`config.mk`:
```
export PLATFORM = ihp-sg13g2
export DESIGN_NAME = apb_master_bridge
export DESIGN_NICKNAME = d
export VERILOG_FILES = /design/src/rtl/apb_master_bridge.sv
export SDC_FILE = /design/constraint.sdc
export NUM_CORES = 1
export LEC_CHECK = 0
export BUFFER_PORTS_ARGS = -buffer_cell sg13g2_buf_2
export CORE_MARGIN = 22
export CORE_UTILIZATION = 51
export DETAILED_ROUTE_END_ITERATION = 7
export MAX_ROUTING_LAYER = Metal4
export PLACE_DENSITY_LB_ADDON = 0.15
export SYNTH_ARGS = -nofsm -noshare
export SYNTH_HDL_FRONTEND = slang
export SYNTH_SLANG_ARGS = --single-unit
```
`constraint.sdc`:
```
create_clock -name clk_i -period 1.29 [get_ports clk_i]
set_input_delay 0.258 -clock clk_i [delete_from_list [all_inputs] [get_ports clk_i]]
set_output_delay 0.258 -clock clk_i [all_outputs]
set_load 0.005 [all_outputs]
```
`src/rtl/apb_master_bridge.sv`:
```
// apb_master_bridge: single-beat valid/ready command port to APB requester with wait-state timeout
module apb_master_bridge #(
  parameter int ADDR_W  = 32,
  parameter int DATA_W  = 32,
  parameter int TIMEOUT = 16
) (
  input  logic              clk_i,
  input  logic              rst_ni,
  input  logic              cmd_valid_i,
  output logic              cmd_ready_o,
  input  logic              cmd_write_i,
  input  logic [ADDR_W-1:0] cmd_addr_i,
  input  logic [DATA_W-1:0] cmd_wdata_i,
  output logic              rsp_valid_o,
  output logic [DATA_W-1:0] rsp_rdata_o,
  output logic              rsp_error_o,
  output logic              pselx_o,
  output logic              penable_o,
  output logic              pwrite_o,
  output logic [ADDR_W-1:0] paddr_o,
  output logic [DATA_W-1:0] pwdata_o,
  input  logic [DATA_W-1:0] prdata_i,
  input  logic              pready_i,
  input  logic              pslverror_i
);
  localparam logic [1:0] IDLE   = 2'd0;
  localparam logic [1:0] SETUP  = 2'd1;
  localparam logic [1:0] ACCESS = 2'd2;
  // A zero TIMEOUT still needs a 1-bit counter so the saturating logic stays well-formed.
  localparam int CW = (TIMEOUT > 0) ? $clog2(TIMEOUT + 1) : 1;
  localparam logic [CW-1:0] LAST = CW'((TIMEOUT > 0) ? TIMEOUT - 1 : 0);
  logic [1:0]        state_q, state_d;
  logic [CW-1:0]     cnt_q, cnt_d;
  logic              psel_q, psel_d, pen_q, pen_d, pwrite_q, pwrite_d;
  logic [ADDR_W-1:0] paddr_q, paddr_d;
  logic [DATA_W-1:0] pwdata_q, pwdata_d, rdata_q, rdata_d;
  logic              rvalid_q, rvalid_d, rerr_q, rerr_d;
  logic              expire;
  assign expire      = (TIMEOUT != 0) && (cnt_q == LAST);
  assign cmd_ready_o = (state_q == IDLE);
  assign rsp_valid_o = rvalid_q;
  assign rsp_rdata_o = rdata_q;
  assign rsp_error_o = rerr_q;
  assign pselx_o     = psel_q;
  assign penable_o   = pen_q;
  assign pwrite_o    = pwrite_q;
  assign paddr_o     = paddr_q;
  assign pwdata_o    = pwdata_q;
  // Next-state: sequence IDLE -> SETUP -> ACCESS and build the response pulse on completion or abort.
  always_comb begin
    state_d  = state_q;
    cnt_d    = cnt_q;
    psel_d   = psel_q;
    pen_d    = pen_q;
    pwrite_d = pwrite_q;
    paddr_d  = paddr_q;
    pwdata_d = pwdata_q;
    rvalid_d = 1'b0;
    rdata_d  = '0;
    rerr_d   = 1'b0;
    case (state_q)
      IDLE: if (cmd_valid_i) begin
        state_d  = SETUP;
        psel_d   = 1'b1;
        pwrite_d = cmd_write_i;
        paddr_d  = cmd_addr_i;
        pwdata_d = cmd_wdata_i;
      end
      SETUP: begin
        state_d = ACCESS;
        pen_d   = 1'b1;
        cnt_d   = '0;
      end
      ACCESS: if (pready_i || expire) begin
        state_d  = IDLE;
        psel_d   = 1'b0;
        pen_d    = 1'b0;
        rvalid_d = 1'b1;
        rerr_d   = pready_i ? pslverror_i : 1'b1;
        rdata_d  = (pready_i && !pwrite_q) ? prdata_i : '0;
      end else begin
        cnt_d = (cnt_q == '1) ? cnt_q : cnt_q + CW'(1);
      end
      default: begin
        state_d = IDLE;
        psel_d  = 1'b0;
        pen_d   = 1'b0;
      end
    endcase
  end
  // State and registered outputs; reset drops the bus at once and discards any in-flight transfer.
  always_ff @(posedge clk_i or negedge rst_ni) begin
    if (!rst_ni) begin
      state_q  <= IDLE;
      cnt_q    <= '0;
      psel_q   <= 1'b0;
      pen_q    <= 1'b0;
      pwrite_q <= 1'b0;
      paddr_q  <= '0;
      pwdata_q <= '0;
      rvalid_q <= 1'b0;
      rdata_q  <= '0;
      rerr_q   <= 1'b0;
    end else begin
      state_q  <= state_d;
      cnt_q    <= cnt_d;
      psel_q   <= psel_d;
      pen_q    <= pen_d;
      pwrite_q <= pwrite_d;
      paddr_q  <= paddr_d;
      pwdata_q <= pwdata_d;
      rvalid_q <= rvalid_d;
      rdata_q  <= rdata_d;
      rerr_q   <= rerr_d;
    end
  end
endmodule

```
======== Word-level counts from Yosys, hierarchy flattened ========
Index checks and enable logic that the tools add are counted.
operators by class
  add/sub/neg operators ................... 1
  equal/unequal tests ..................... 8
  mux-type cells .......................... 18
  bitwise logic cells ..................... 2
  reductions and logical operators ........ 10
operators with widths
  kind                                                             count
  32-bit two-way mux                                               3
  5-bit two-way mux                                                2
  5-bit case mux with 2 select lines                               1
  2-bit inequality test, second input constant                     4
  1-bit two-way mux                                                7
  1-bit case mux with 3 select lines                               2
  2-bit case mux with 3 select lines                               1
  2-bit AND reduction                                              3
  3-bit AND reduction                                              2
  5-bit by 1-bit adder with 5-bit output, second input constant    1
  5-bit by 4-bit == test with 1-bit output, second input constant  1
  5-bit == test, second input constant                             1
  2-bit two-way mux                                                2
  2-bit by 1-bit == test with 1-bit output, second input constant  1
  2-bit == test, second input constant                             1
  2-bit logical NOT                                                1
  1-bit inverter                                                   2
  2-bit nonzero test                                               1
  1-bit logical AND                                                1
  1-bit logical NOT                                                1
  1-bit logical OR                                                 1
word-level totals
  flip-flop bits (word level) ............. 108

======== Longest topological paths before layout ========
Gate-level depths: netlist of run 1.
  word-level depth ........................ 5
  mapped depth ............................ 5
  gate-level depth less buffers ........... 3

======== Least setup slack after synthesis of run 1 ========
OpenSTA, ideal clock, no wires.
  path kind ............................... register to register
  start ................................... reg state_q[0]
  end ..................................... reg rdata_q[0] (netlist: rsp_rdata_o[0])
  setup time .............................. 116 ps
  data arrival time ....................... 752 ps
  data required time ...................... 1,174 ps
  setup slack ............................. 422 ps
  cell stages (with the launch flop) ...... 5
  path buffers ............................ 1
  period minus slack after synthesis ...... 868 ps
  cells stage by stage .................... dfrbpq_1 -> nand2b_2 -> nor3_2 -> buf_8 -> and2_1
between the ends
  cells in the longest elaborated chain, start to end .. 2
ends and longest elaborated chain
  element                 line  source
  start, declared         32    logic [1:0] state_q, state_d;
  start signal, assigned  105   state_q <= state_d;
  2-bit == test           61    case (state_q)
  32-bit two-way mux      61
  via rdata_d[0]          36    logic [DATA_W-1:0] pwdata_q, pwdata_d, rdata_q, rdata_d;
  end signal, assigned    113   rdata_q <= rdata_d;
  end, declared           36
The timed path passes the listed nets, and every way through them passes these cells.
A chain may end at the register's enable or synchronous reset.

======== Worst setup path after layout of run 1 ========
  start ................................... reg state_q[1]
  end ..................................... reg paddr_q[29] (netlist: paddr_o[29])
between the ends
  cells in the longest elaborated chain, start to end .. 2
ends and longest elaborated chain
  element                        line  source
  2-bit logical NOT              61
  2-bit AND reduction (no line)  -
  end signal, assigned           110   paddr_q <= paddr_d;
  end, declared                  35    logic [ADDR_W-1:0] paddr_q, paddr_d;
Every way passes these cells.

==> results of run 1 <==
[per-layer routing]
layer / global-route usage (%) / vias to the layer above
Metal1: - / 1470
Metal2: 20.50 / 1178
Metal3: 12.19 / 12
Metal4: 0.1204 / 0
Metal5: - / -
[synth_stat cells, drive strengths merged]
cell type | n | area share [%]
inv | 6 | 0.44
nor4 | 1 | 0.15
and3 | 1 | 0.17
nand4 | 2 | 0.30
nor2b | 2 | 0.25
a22oi | 3 | 0.44
or3 | 1 | 0.17
dfrbpq | 108 | 72
nand3 | 1 | 0.12
nor2 | 3 | 0.35
nand2 | 6 | 0.64
o21ai | 8 | 0.99
and2 | 33 | 4.1
nor3 | 1 | 0.22
buf | 10 | 2.7
a21o | 1 | 0.17
nand2b | 1 | 0.20
mux2 | 66 | 16
a21oi | 3 | 0.37
[critical path: cells and delay by family (launching register included)]
family / cells / cell delay (ns)
buffers and inverters: 2 / 0.36
DFF: 1 / 0.27
muxes: 1 / 0.20
and+or+nand+nor: 2 / 0.19
[cell type report]
type                    count  area, um^2
fillers                   620        4295
inverters                   6       32.66
clock inverters             4       21.77
repair buffers            241        2143
multi-input cells         133        1831
flip-flops and latches    108        5291
clock buffers              17       391.9
[flip-flops by register name (all words and copies together) (netlist names)]
name,count
cnt_q,5
paddr_o,32
rsp_rdata_o,32
penable_o,1
state_q,2
pwdata_o,32
pwrite_o,1
rsp_error_o,1
pselx_o,1
rsp_valid_o,1
[final timing paths]
| path | start | to | depth (start not counted) |
|---|---|---|---|
| max | state_q[1] | paddr_o[29] | 5 |
| min | prdata_i[30] | rsp_rdata_o[30] | 2 |
| max reg2reg | state_q[1] | paddr_o[29] | 5 |
| min reg2reg | penable_o | penable_o | 2 |
| max in group asynchronous | rst_ni | paddr_o[8] | 4 |
| min in group asynchronous | rst_ni | paddr_o[3] | 1 |
[cell usage in the layout (no fill, tap or decap), drive strengths merged]
cell type  netlist  routed
buf             10     258
o21ai            8       8
a21oi            3       3
nand2            6       6
nand2b           1       1
a22oi            3       3
mux2            66      66
nor2b            2       2
or3              1       1
nor2             3       3
nor3             1       1
and2            33      33
nor4             1       1
dfrbpq         108     108
and3             1       1
nand4            2       2
nand3            1       1
inv              6      10
a21o             1       1
[power groups by stage]
stage               registers, uW  clock network, uW  logic [uW]
floorplan                    6550                  0        1100
global placement             6580                  0        2290
detailed placement           6610                  0        2330
CTS                          6560               1730        2340
global route                 6650               1850        2490
finish                       6540               1700        2270
[kinds of logic (layout without fill, tap and decap cells)]
kind of cell	count (synthesis)	after routing	synth area share (%)
simple gates	52	52	6.639
buf+inv	16	268	3.134
mux	66	66	16.29
flops	108	108	71.97
compound gates	15	15	1.973
[per-stage QoR]
| step | hold WS [ns] | power, uW |
|---|---|---|
| 6_report | 0.06446 | 10510 |
| 5_1_grt | 0.03416 | 10990 |
| 3_5_place_dp | 0.3031 | 8940 |
| 2_1_floorplan | 0.2856 | 7649 |
| 4_1_cts | 0.05690 | 10630 |
| 3_3_place_gp | 0.2987 | 8873 |
==> impl_metrics.tcl, run 1 <==
set metrics [dict create \
    status "finished with violations" \
    failed_checks "max-fanout violations" \
    grt_usage_pct 11.06 \
    numPortBuffers 203 \
    dp.cells 488 \
    cts_root_buf "buf_4" \
    drt_iter0_markers 92 \
    hold_viol 0 \
    postLayoutCellArea_um2 9711 \
    fin_ws_ns 0.1566 \
    arrival_ns 1.35 \
    rrSetupSlack_ns 0.16 \
    final.period_utilization_pct 87.86 \
    grt_max_degree 17 \
    ioPinCount 204 \
    drive_gt1_share_pct 46.76 \
    hp-class "input port to flop" \
    grt_pass1_vias 3025 \
    antenna_found_initial 0 \
    area_growth_pct 32.08 \
    switchingPower_uw 1998 \
    holdBufCountCts 0 \
    fin_crit_ns 1.133 \
    vias 2660 \
    yosysWarningCount 1 \
    worstPathMaxFanout 8 \
    finalNonFillerCells 509 \
    clkTransAtPathRegs_ns 0.04 \
    start_kind "flop" \
    core_area_um2 14010 \
    ctsResizeCount 0 \
    place_congestion 0.7161 \
    maxCapViolations 0 \
    taps 0 \
    synth_seq_cells 108 \
    postCtsSetupBuffers 0 \
    drcViolationCount 0 \
    power_density_nw_per_um2 1083 \
    slew_headroom_pct 88.19 \
    seqPwrFrac_pct 62.2 \
    cts_max_path_buffers 2 \
    slew_violations 0 \
    die_h_um 164.1 \
    cts_tree "done" \
    ys_seq_area_share_pct 71.97 \
    rsz0062_at_grt "no" \
    critPathKind "flop to flop" \
    die_w_um 164.1 \
    grt_pass1_wl_um 22950 \
    grt-ovfl-total 0 \
    slowest_stage "dfrbpq_1" \
    fp-row-count 31 \
    drtAntennaViolNets 0 \
    initial_core_util_pct 52.49 \
    hpwl_um 13400 \
    p_clk_share_pct 16.2 \
    crit_path_end_kind "flop" \
    clkLatencyLatePin_ns 0.34 \
    cts_made_buffers 17 \
    crit_chain "nor2_2 -> nand2_2 -> buf_2 -> buf_1 -> mux2_1" \
    post-place-ws_ns 0.1492 \
    cts_max_level 4 \
    metal4_length_um 114 \
    drv_fanout 1 \
    nets 609 \
    syn_area_um2 7352 \
    metal2Wirelength_um 8740 \
    synthDistinctLibCells 23 \
    tns_ns 0 \
    setup_viol 0 \
    vias_per_cell 5.226 \
    dr.pass1.iters 4 \
    postSynthAreaPerCell_um2 28.61 \
    finish.utilization_pct 69.34 \
    dpl_cell_area_um2 9297 \
    highest_layer "Metal4" \
    wl_per_cell_um 31.11 \
    diodes 0 \
    cp.required_ns 1.51 \
    die-area_um2 26920 \
    p_int_uw 8515 \
    finalWirelength_um 15830 \
    syn-instance-count 257 \
    ir_drop_v 0.01646 \
    tightest_slew_ns 0.2962 \
    finClkSkew_ns 0.004693 \
    switching_share_pct 19.00 \
    power_leakage_uw 0.3457 \
    fmax_ghz 0.8823 \
    cpPeakStageDelay_ns 0.27 \
    clock_sinks 108 \
    synth_fp_nets 359 \
    wl_metal3_um 6978 \
    p_comb_share_pct 21.6 \
]
Power figures use the tool's default switching activity.
==> inputs of run 2 (changes only) <==
--- a/config.mk
+++ b/config.mk
@@ -11,6 +11,7 @@
 export DETAILED_ROUTE_END_ITERATION = 7
 export MAX_ROUTING_LAYER = Metal4
 export PLACE_DENSITY_LB_ADDON = 0.15
+export RECOVER_POWER = 25
 export SYNTH_ARGS = -nofsm -noshare
 export SYNTH_HDL_FRONTEND = slang
 export SYNTH_SLANG_ARGS = --single-unit
==> run 2 against run 1 <==
- via count decreased by 0.41%
- worst hold slack about the same
- cell area decreased by 0.19%
- setup slack got worse by 0.00077 ns
- clock skew about the same
- the run still ends with max-fanout violations unresolved
- sequential share of layout area increased by 0.10 points
- final cell count unchanged
- flip-flop and latch count unchanged
- largest cell class unchanged
- utilization decreased by 0.13 points
==> impl_metrics.tcl, run 2 (synthesis results as in run 1) <==
set metrics [dict create \
    numPortBuffers 203 \
    hold_ws_ns 0.06453 \
    cts_root_buf "buf_4" \
    start_kind "flop" \
    holdBufCountCts 0 \
    cts_made_buffers 17 \
    setup_viol 0 \
    postCtsSetupBuffers 0 \
    taps 0 \
    slew_violations 0 \
    grt-ovfl-total 0 \
    rsz0062_at_grt "no" \
    failed_checks "max-fanout violations" \
    initial_core_util_pct 52.49 \
    drive_gt1_share_pct 44.79 \
    drcViolationCount 0 \
    power_leakage_uw 0.3454 \
    cts_tree "done" \
    ioPinCount 204 \
    critPathKind "flop to flop" \
    timing.rr.start "state_q[1]" \
    metal2Wirelength_um 8763 \
    dr.pass1.iters 4 \
    finalPower_uw 10510 \
    grt_pass1_wl_um 22950 \
    slowest_stage "dfrbpq_1" \
    area_growth_pct 31.84 \
    crit_chain "nor2_2 -> nand2_2 -> buf_2 -> buf_1 -> mux2_1" \
    ctsResizeCount 0 \
    switching_share_pct 18.98 \
    seqPwrFrac_pct 62.2 \
    cts_max_level 4 \
    finalNonFillerCells 509 \
    power_density_nw_per_um2 1084 \
    nets 609 \
    p_comb_share_pct 21.6 \
    grt_usage_pct 11.06 \
    cts_max_path_buffers 2 \
    cp.required_ns 1.51 \
    tightest_slew_ns 0.2976 \
    p_clk_share_pct 16.2 \
    switchingPower_uw 1994 \
    clock_sinks 108 \
    ir_drop_v 0.01656 \
    metal4_length_um 84 \
    final_cell_mix "buf_2, dfrbpq_1, mux2_1, buf_1, and2_1" \
    arrival_ns 1.35 \
    hpwl_um 13400 \
    crit_path_end_kind "flop" \
    fmax_ghz 0.8817 \
    vias_per_cell 5.204 \
    grt_max_degree 17 \
    hold_viol 0 \
    cpPeakStageDelay_ns 0.27 \
    fin_crit_ns 1.134 \
    diodes 0 \
    p_int_uw 8511 \
    worstPathMaxFanout 8 \
    place_congestion 0.7161 \
    finClkSkew_ns 0.004698 \
    grt_pass1_vias 3025 \
    die-area_um2 26920 \
    wl_metal3_um 6989 \
    finalWirelength_um 15840 \
    antenna_found_initial 0 \
    die_h_um 164.1 \
    clkLatencyLatePin_ns 0.34 \
    slew_headroom_pct 88.13 \
    vias 2649 \
    hold_depth 2 \
    drv_fanout 1 \
    wl_per_cell_um 31.11 \
    worstHoldStart "prdata_i[30]" \
    maxCapViolations 0 \
    tns_ns 0 \
    clkTransAtPathRegs_ns 0.04 \
    hp-class "input port to flop" \
    final_common_cell "buf_2" \
    fp-row-count 31 \
    drtAntennaViolNets 0 \
    final.period_utilization_pct 87.92 \
    status "finished with violations" \
    r2r_cells 5 \
    die_w_um 164.1 \
    drt_iter0_markers 86 \
    dp.cells 488 \
    core_area_um2 14010 \
    cp-startpoint "state_q[1]" \
]
run 2: cell types whose count changed in the layout (fill, tap and decap cells not counted):
| cell | delta |
|---|---|
| buf_1 | +10 |
| buf_2 | -10 |
run 2: routing by layer:
metal	track usage, %	share of wire [%]	vias to the layer above
Metal5	-	0	-
Metal4	0.1204	0.53	0
Metal1	-	-	1470
Metal2	20.50	55	1169
Metal3	12.19	44	10
run 2: through the flow:
stage	worst slack [ns]	cell area, um^2	util [%]
after floorplan	0.4222	7352	-
after CTS	0.1442	9711	69.34
after detailed placement	0.1492	9297	66.38
final	0.1559	9693	69.21
after global routing	0.05656	9693	69.21
after global placement	0.1917	9290	66.33
run 2: final timing paths:
| check | to | slack [ns] |
|---|---|---|
| max | paddr_o[29] | 0.16 |
| min | rsp_rdata_o[30] | 0.06 |
| max reg2reg | paddr_o[29] | 0.16 |
| min reg2reg | penable_o | 0.31 |
| max in group asynchronous | paddr_o[8] | 0.36 |
| min in group asynchronous | paddr_o[3] | 0.20 |
run 2: critical path, delay by kind of cell, from the launching register on:
| kind | cells | cell delay [ns] |
|---|---|---|
| simple gates | 2 | 0.19 |
| buf+inv | 2 | 0.36 |
| mux | 1 | 0.20 |
| flops | 1 | 0.27 |
run 2: layout make-up:
class / instances / area, um^2
clock buffers: 17 / 391.9
clock inverters: 4 / 21.77
fillers: 626 / 4313
inverters: 6 / 32.66
multi-input cells: 133 / 1831
flip-flops and latches: 108 / 5291
repair buffers: 241 / 2125
run 2: power by group through the flow:
stage | registers (uW) | logic [uW] | clock network (uW)
3_5_place_dp | 6610 | 2330 | 0
3_3_place_gp | 6580 | 2290 | 0
6_report | 6540 | 2270 | 1700
5_1_grt | 6650 | 2490 | 1850
4_1_cts | 6560 | 2340 | 1730
2_1_floorplan | 6550 | 1100 | 0
==> inputs of run 3 (changes only) <==
--- a/config.mk
+++ b/config.mk
@@ -5,6 +5,7 @@
 export SDC_FILE = /design/constraint.sdc
 export NUM_CORES = 1
 export LEC_CHECK = 0
+export ABC_AREA = 1
 export BUFFER_PORTS_ARGS = -buffer_cell sg13g2_buf_2
 export CORE_MARGIN = 22
 export CORE_UTILIZATION = 51
==> run 3 against run 2 <==
- the run still ends with max-fanout violations unresolved
- combinational power grew 13%
- setup slack gained 0.082 ns
- first-iteration DRC count grew 48%
- critical path type unchanged
- routed wire length grew 5.9%
- synthesized area grew 1.9%
- synthesized cell count grew 19%
- global-route usage grew 0.39 points
==> impl_metrics.tcl, run 3 <==
set metrics [dict create \
    status "finished with violations" \
    failed_checks "max-fanout violations" \
    grt_pass1_vias 3167 \
    grt_pass1_wl_um 23930 \
    tns_ns 0 \
    finish.utilization_pct 70.10 \
    fill_cells 623 \
    ir_drop_v 0.01446 \
    die_w_um 165.2 \
    syn_area_um2 7490 \
    post-place-ws_ns 0.2316 \
    cp.required_ns 1.51 \
    cts_tree "done" \
    drive_gt1_share_pct 41.01 \
    cts_root_buf "buf_4" \
    cts_max_level 4 \
    r2r_cells 8 \
    synth_fp_nets 407 \
    slew_violations 0 \
    synth_commonest_cells "dfrbpq_1, mux2_1, inv_1" \
    place_congestion 0.6895 \
    p_clk_share_pct 15.8 \
    hold_depth 3 \
    rrSetupSlack_ns 0.24 \
    worstPathMaxFanout 7 \
    drtAntennaViolNets 0 \
    numPortBuffers 203 \
    maxCapViolations 0 \
    core_area_um2 14170 \
    ctsResizeCount 0 \
    syn-instance-count 305 \
    drt_iter0_markers 127 \
    cts_max_path_buffers 2 \
    dr.pass1.iters 4 \
    power_leakage_uw 0.3412 \
    postCtsSetupBuffers 0 \
    initial_core_util_pct 52.84 \
    finClkSkew_ns 0.003026 \
    final.period_utilization_pct 81.58 \
    arrival_ns 1.27 \
    grt-ovfl-total 0 \
    final_cell_mix "buf_2, dfrbpq_1, mux2_1, inv_1, buf_1" \
    taps 0 \
    postLayoutCellArea_um2 9936 \
    regToRegEndpoint "cnt_q[1]" \
    final_common_cell "buf_2" \
    drv_fanout 1 \
    area_growth_pct 32.65 \
    drcViolationCount 0 \
    vias 2926 \
    ioPinCount 204 \
    synth_seq_cells 108 \
    clkTransAtPathRegs_ns 0.04 \
    wl_per_cell_um 30.16 \
    ys_seq_area_share_pct 70.64 \
    synth_most_common_cell "dfrbpq_1" \
    yosysTopAreaCell "dfrbpq_1" \
    crit_path_end_kind "flop" \
    hpwl_um 14020 \
    cts_made_buffers 17 \
    hold_viol 0 \
    nets 656 \
    yosys.area.top_type_share_pct 70.64 \
    power_density_nw_per_um2 1085 \
    tightest_slew_ns 0.2473 \
    antenna_found_initial 0 \
    grt_max_degree 17 \
    worstHoldStart "prdata_i[12]" \
    synthDistinctLibCells 17 \
    vias_per_cell 5.263 \
    switchingPower_uw 2198 \
    seqPwrFrac_pct 60.4 \
    dpl_cell_area_um2 9571 \
    clkLatencyLatePin_ns 0.33 \
    yosys-top-cells-area "dfrbpq_1, mux2_1, nor3_1, inv_1, nand2_1" \
    fmax_ghz 0.9502 \
    fin_crit_ns 1.052 \
    yosysWarningCount 1 \
    start_kind "flop" \
    die-area_um2 27290 \
    synth-main-ff-cell "dfrbpq_1" \
    fp-row-count 31 \
    die_h_um 165.2 \
    slew_headroom_pct 90.14 \
    rsz0062_at_grt "no" \
    diodes 0 \
    postSynthAreaPerCell_um2 24.56 \
    switching_share_pct 20.39 \
    hp-class "input port to flop" \
    p_comb_share_pct 23.7 \
    setup_viol 0 \
    p_int_uw 8585 \
    holdPathEnd "rsp_rdata_o[12]" \
    finalWirelength_um 16770 \
    critPathKind "flop to flop" \
    fin_ws_ns 0.2376 \
    timing.rr.start "cnt_q[0]" \
    finalPower_uw 10780 \
    holdBufCountCts 0 \
    clock_sinks 108 \
    grt_usage_pct 11.44 \
]
run 3: per-layer routing:
layer   wire [um]  part of all wire [%]  global-route usage (%)  up-vias
Metal1          -                     -                       -     1594
Metal2       9531                    57                   21.50     1312
Metal3       7125                    42                   12.51       20
Metal4        115                  0.69                       0        0
Metal5          0                     0                       -        -
run 3: critical path, stage by stage (launching register included):
cell	delay, ns
dfrbpq_1	0.21
nand2_1	0.09
nor2b_2	0.10
nand3_1	0.11
nand2_1	0.06
nand2_1	0.17
nand2_2	0.09
nand2_1	0.06
nand2_1	0.04
run 3: layout make-up:
class	instances	area (um^2)	share of cell area (%)
Clock buffer	17	391.9	3.944
Clock inverter	4	21.77	0.2191
Inverter	42	235.9	2.374
Multi-Input combinational cell	141	1833	18.44
Sequential cell	108	5291	53.25
Timing Repair Buffer	244	2163	21.77
run 3: worst max path at each step:
stage | start | end | slack [ns] | cells past startpoint
finish | cnt_q[0] | cnt_q[1] | 0.24 | 8
CTS | cnt_q[0] | cnt_q[1] | 0.24 | 8
global route | cnt_q[0] | cnt_q[1] | 0.12 | 8
global placement | cmd_valid_i | paddr_o[9] | 0.24 | 5
detailed placement | cmd_valid_i | paddr_o[2] | 0.23 | 5
floorplan | state_q[1] | cnt_q[0] | 0.41 | 7
run 3: cell families (layout without fill, tap and decap cells):
kind of cell	Yosys count	in the layout	synth area share (%)
DFF	108	108	70.64
and+or+nand+nor	73	73	8.358
buffers and inverters	56	307	4.893
muxes	65	65	15.75
AOI/OAI and AO/OA	3	3	0.3634
run 3: metrics by stage:
step                      hold WS, ns  instances
after floorplan                0.2673        305
after global placement         0.2815        535
after detailed placement       0.2916        535
after CTS                     0.05875        556
after global routing          0.04548        556
final                         0.07182        556
run 3: power by group through the flow:
stage | Combinational [uW] | Sequential, uW | Clock [uW]
after CTS | 2630 | 6540 | 1740
after detailed placement | 2620 | 6580 | 0
after global routing | 2810 | 6610 | 1850
final | 2560 | 6510 | 1710
after global placement | 2580 | 6560 | 0
after floorplan | 1210 | 6530 | 0
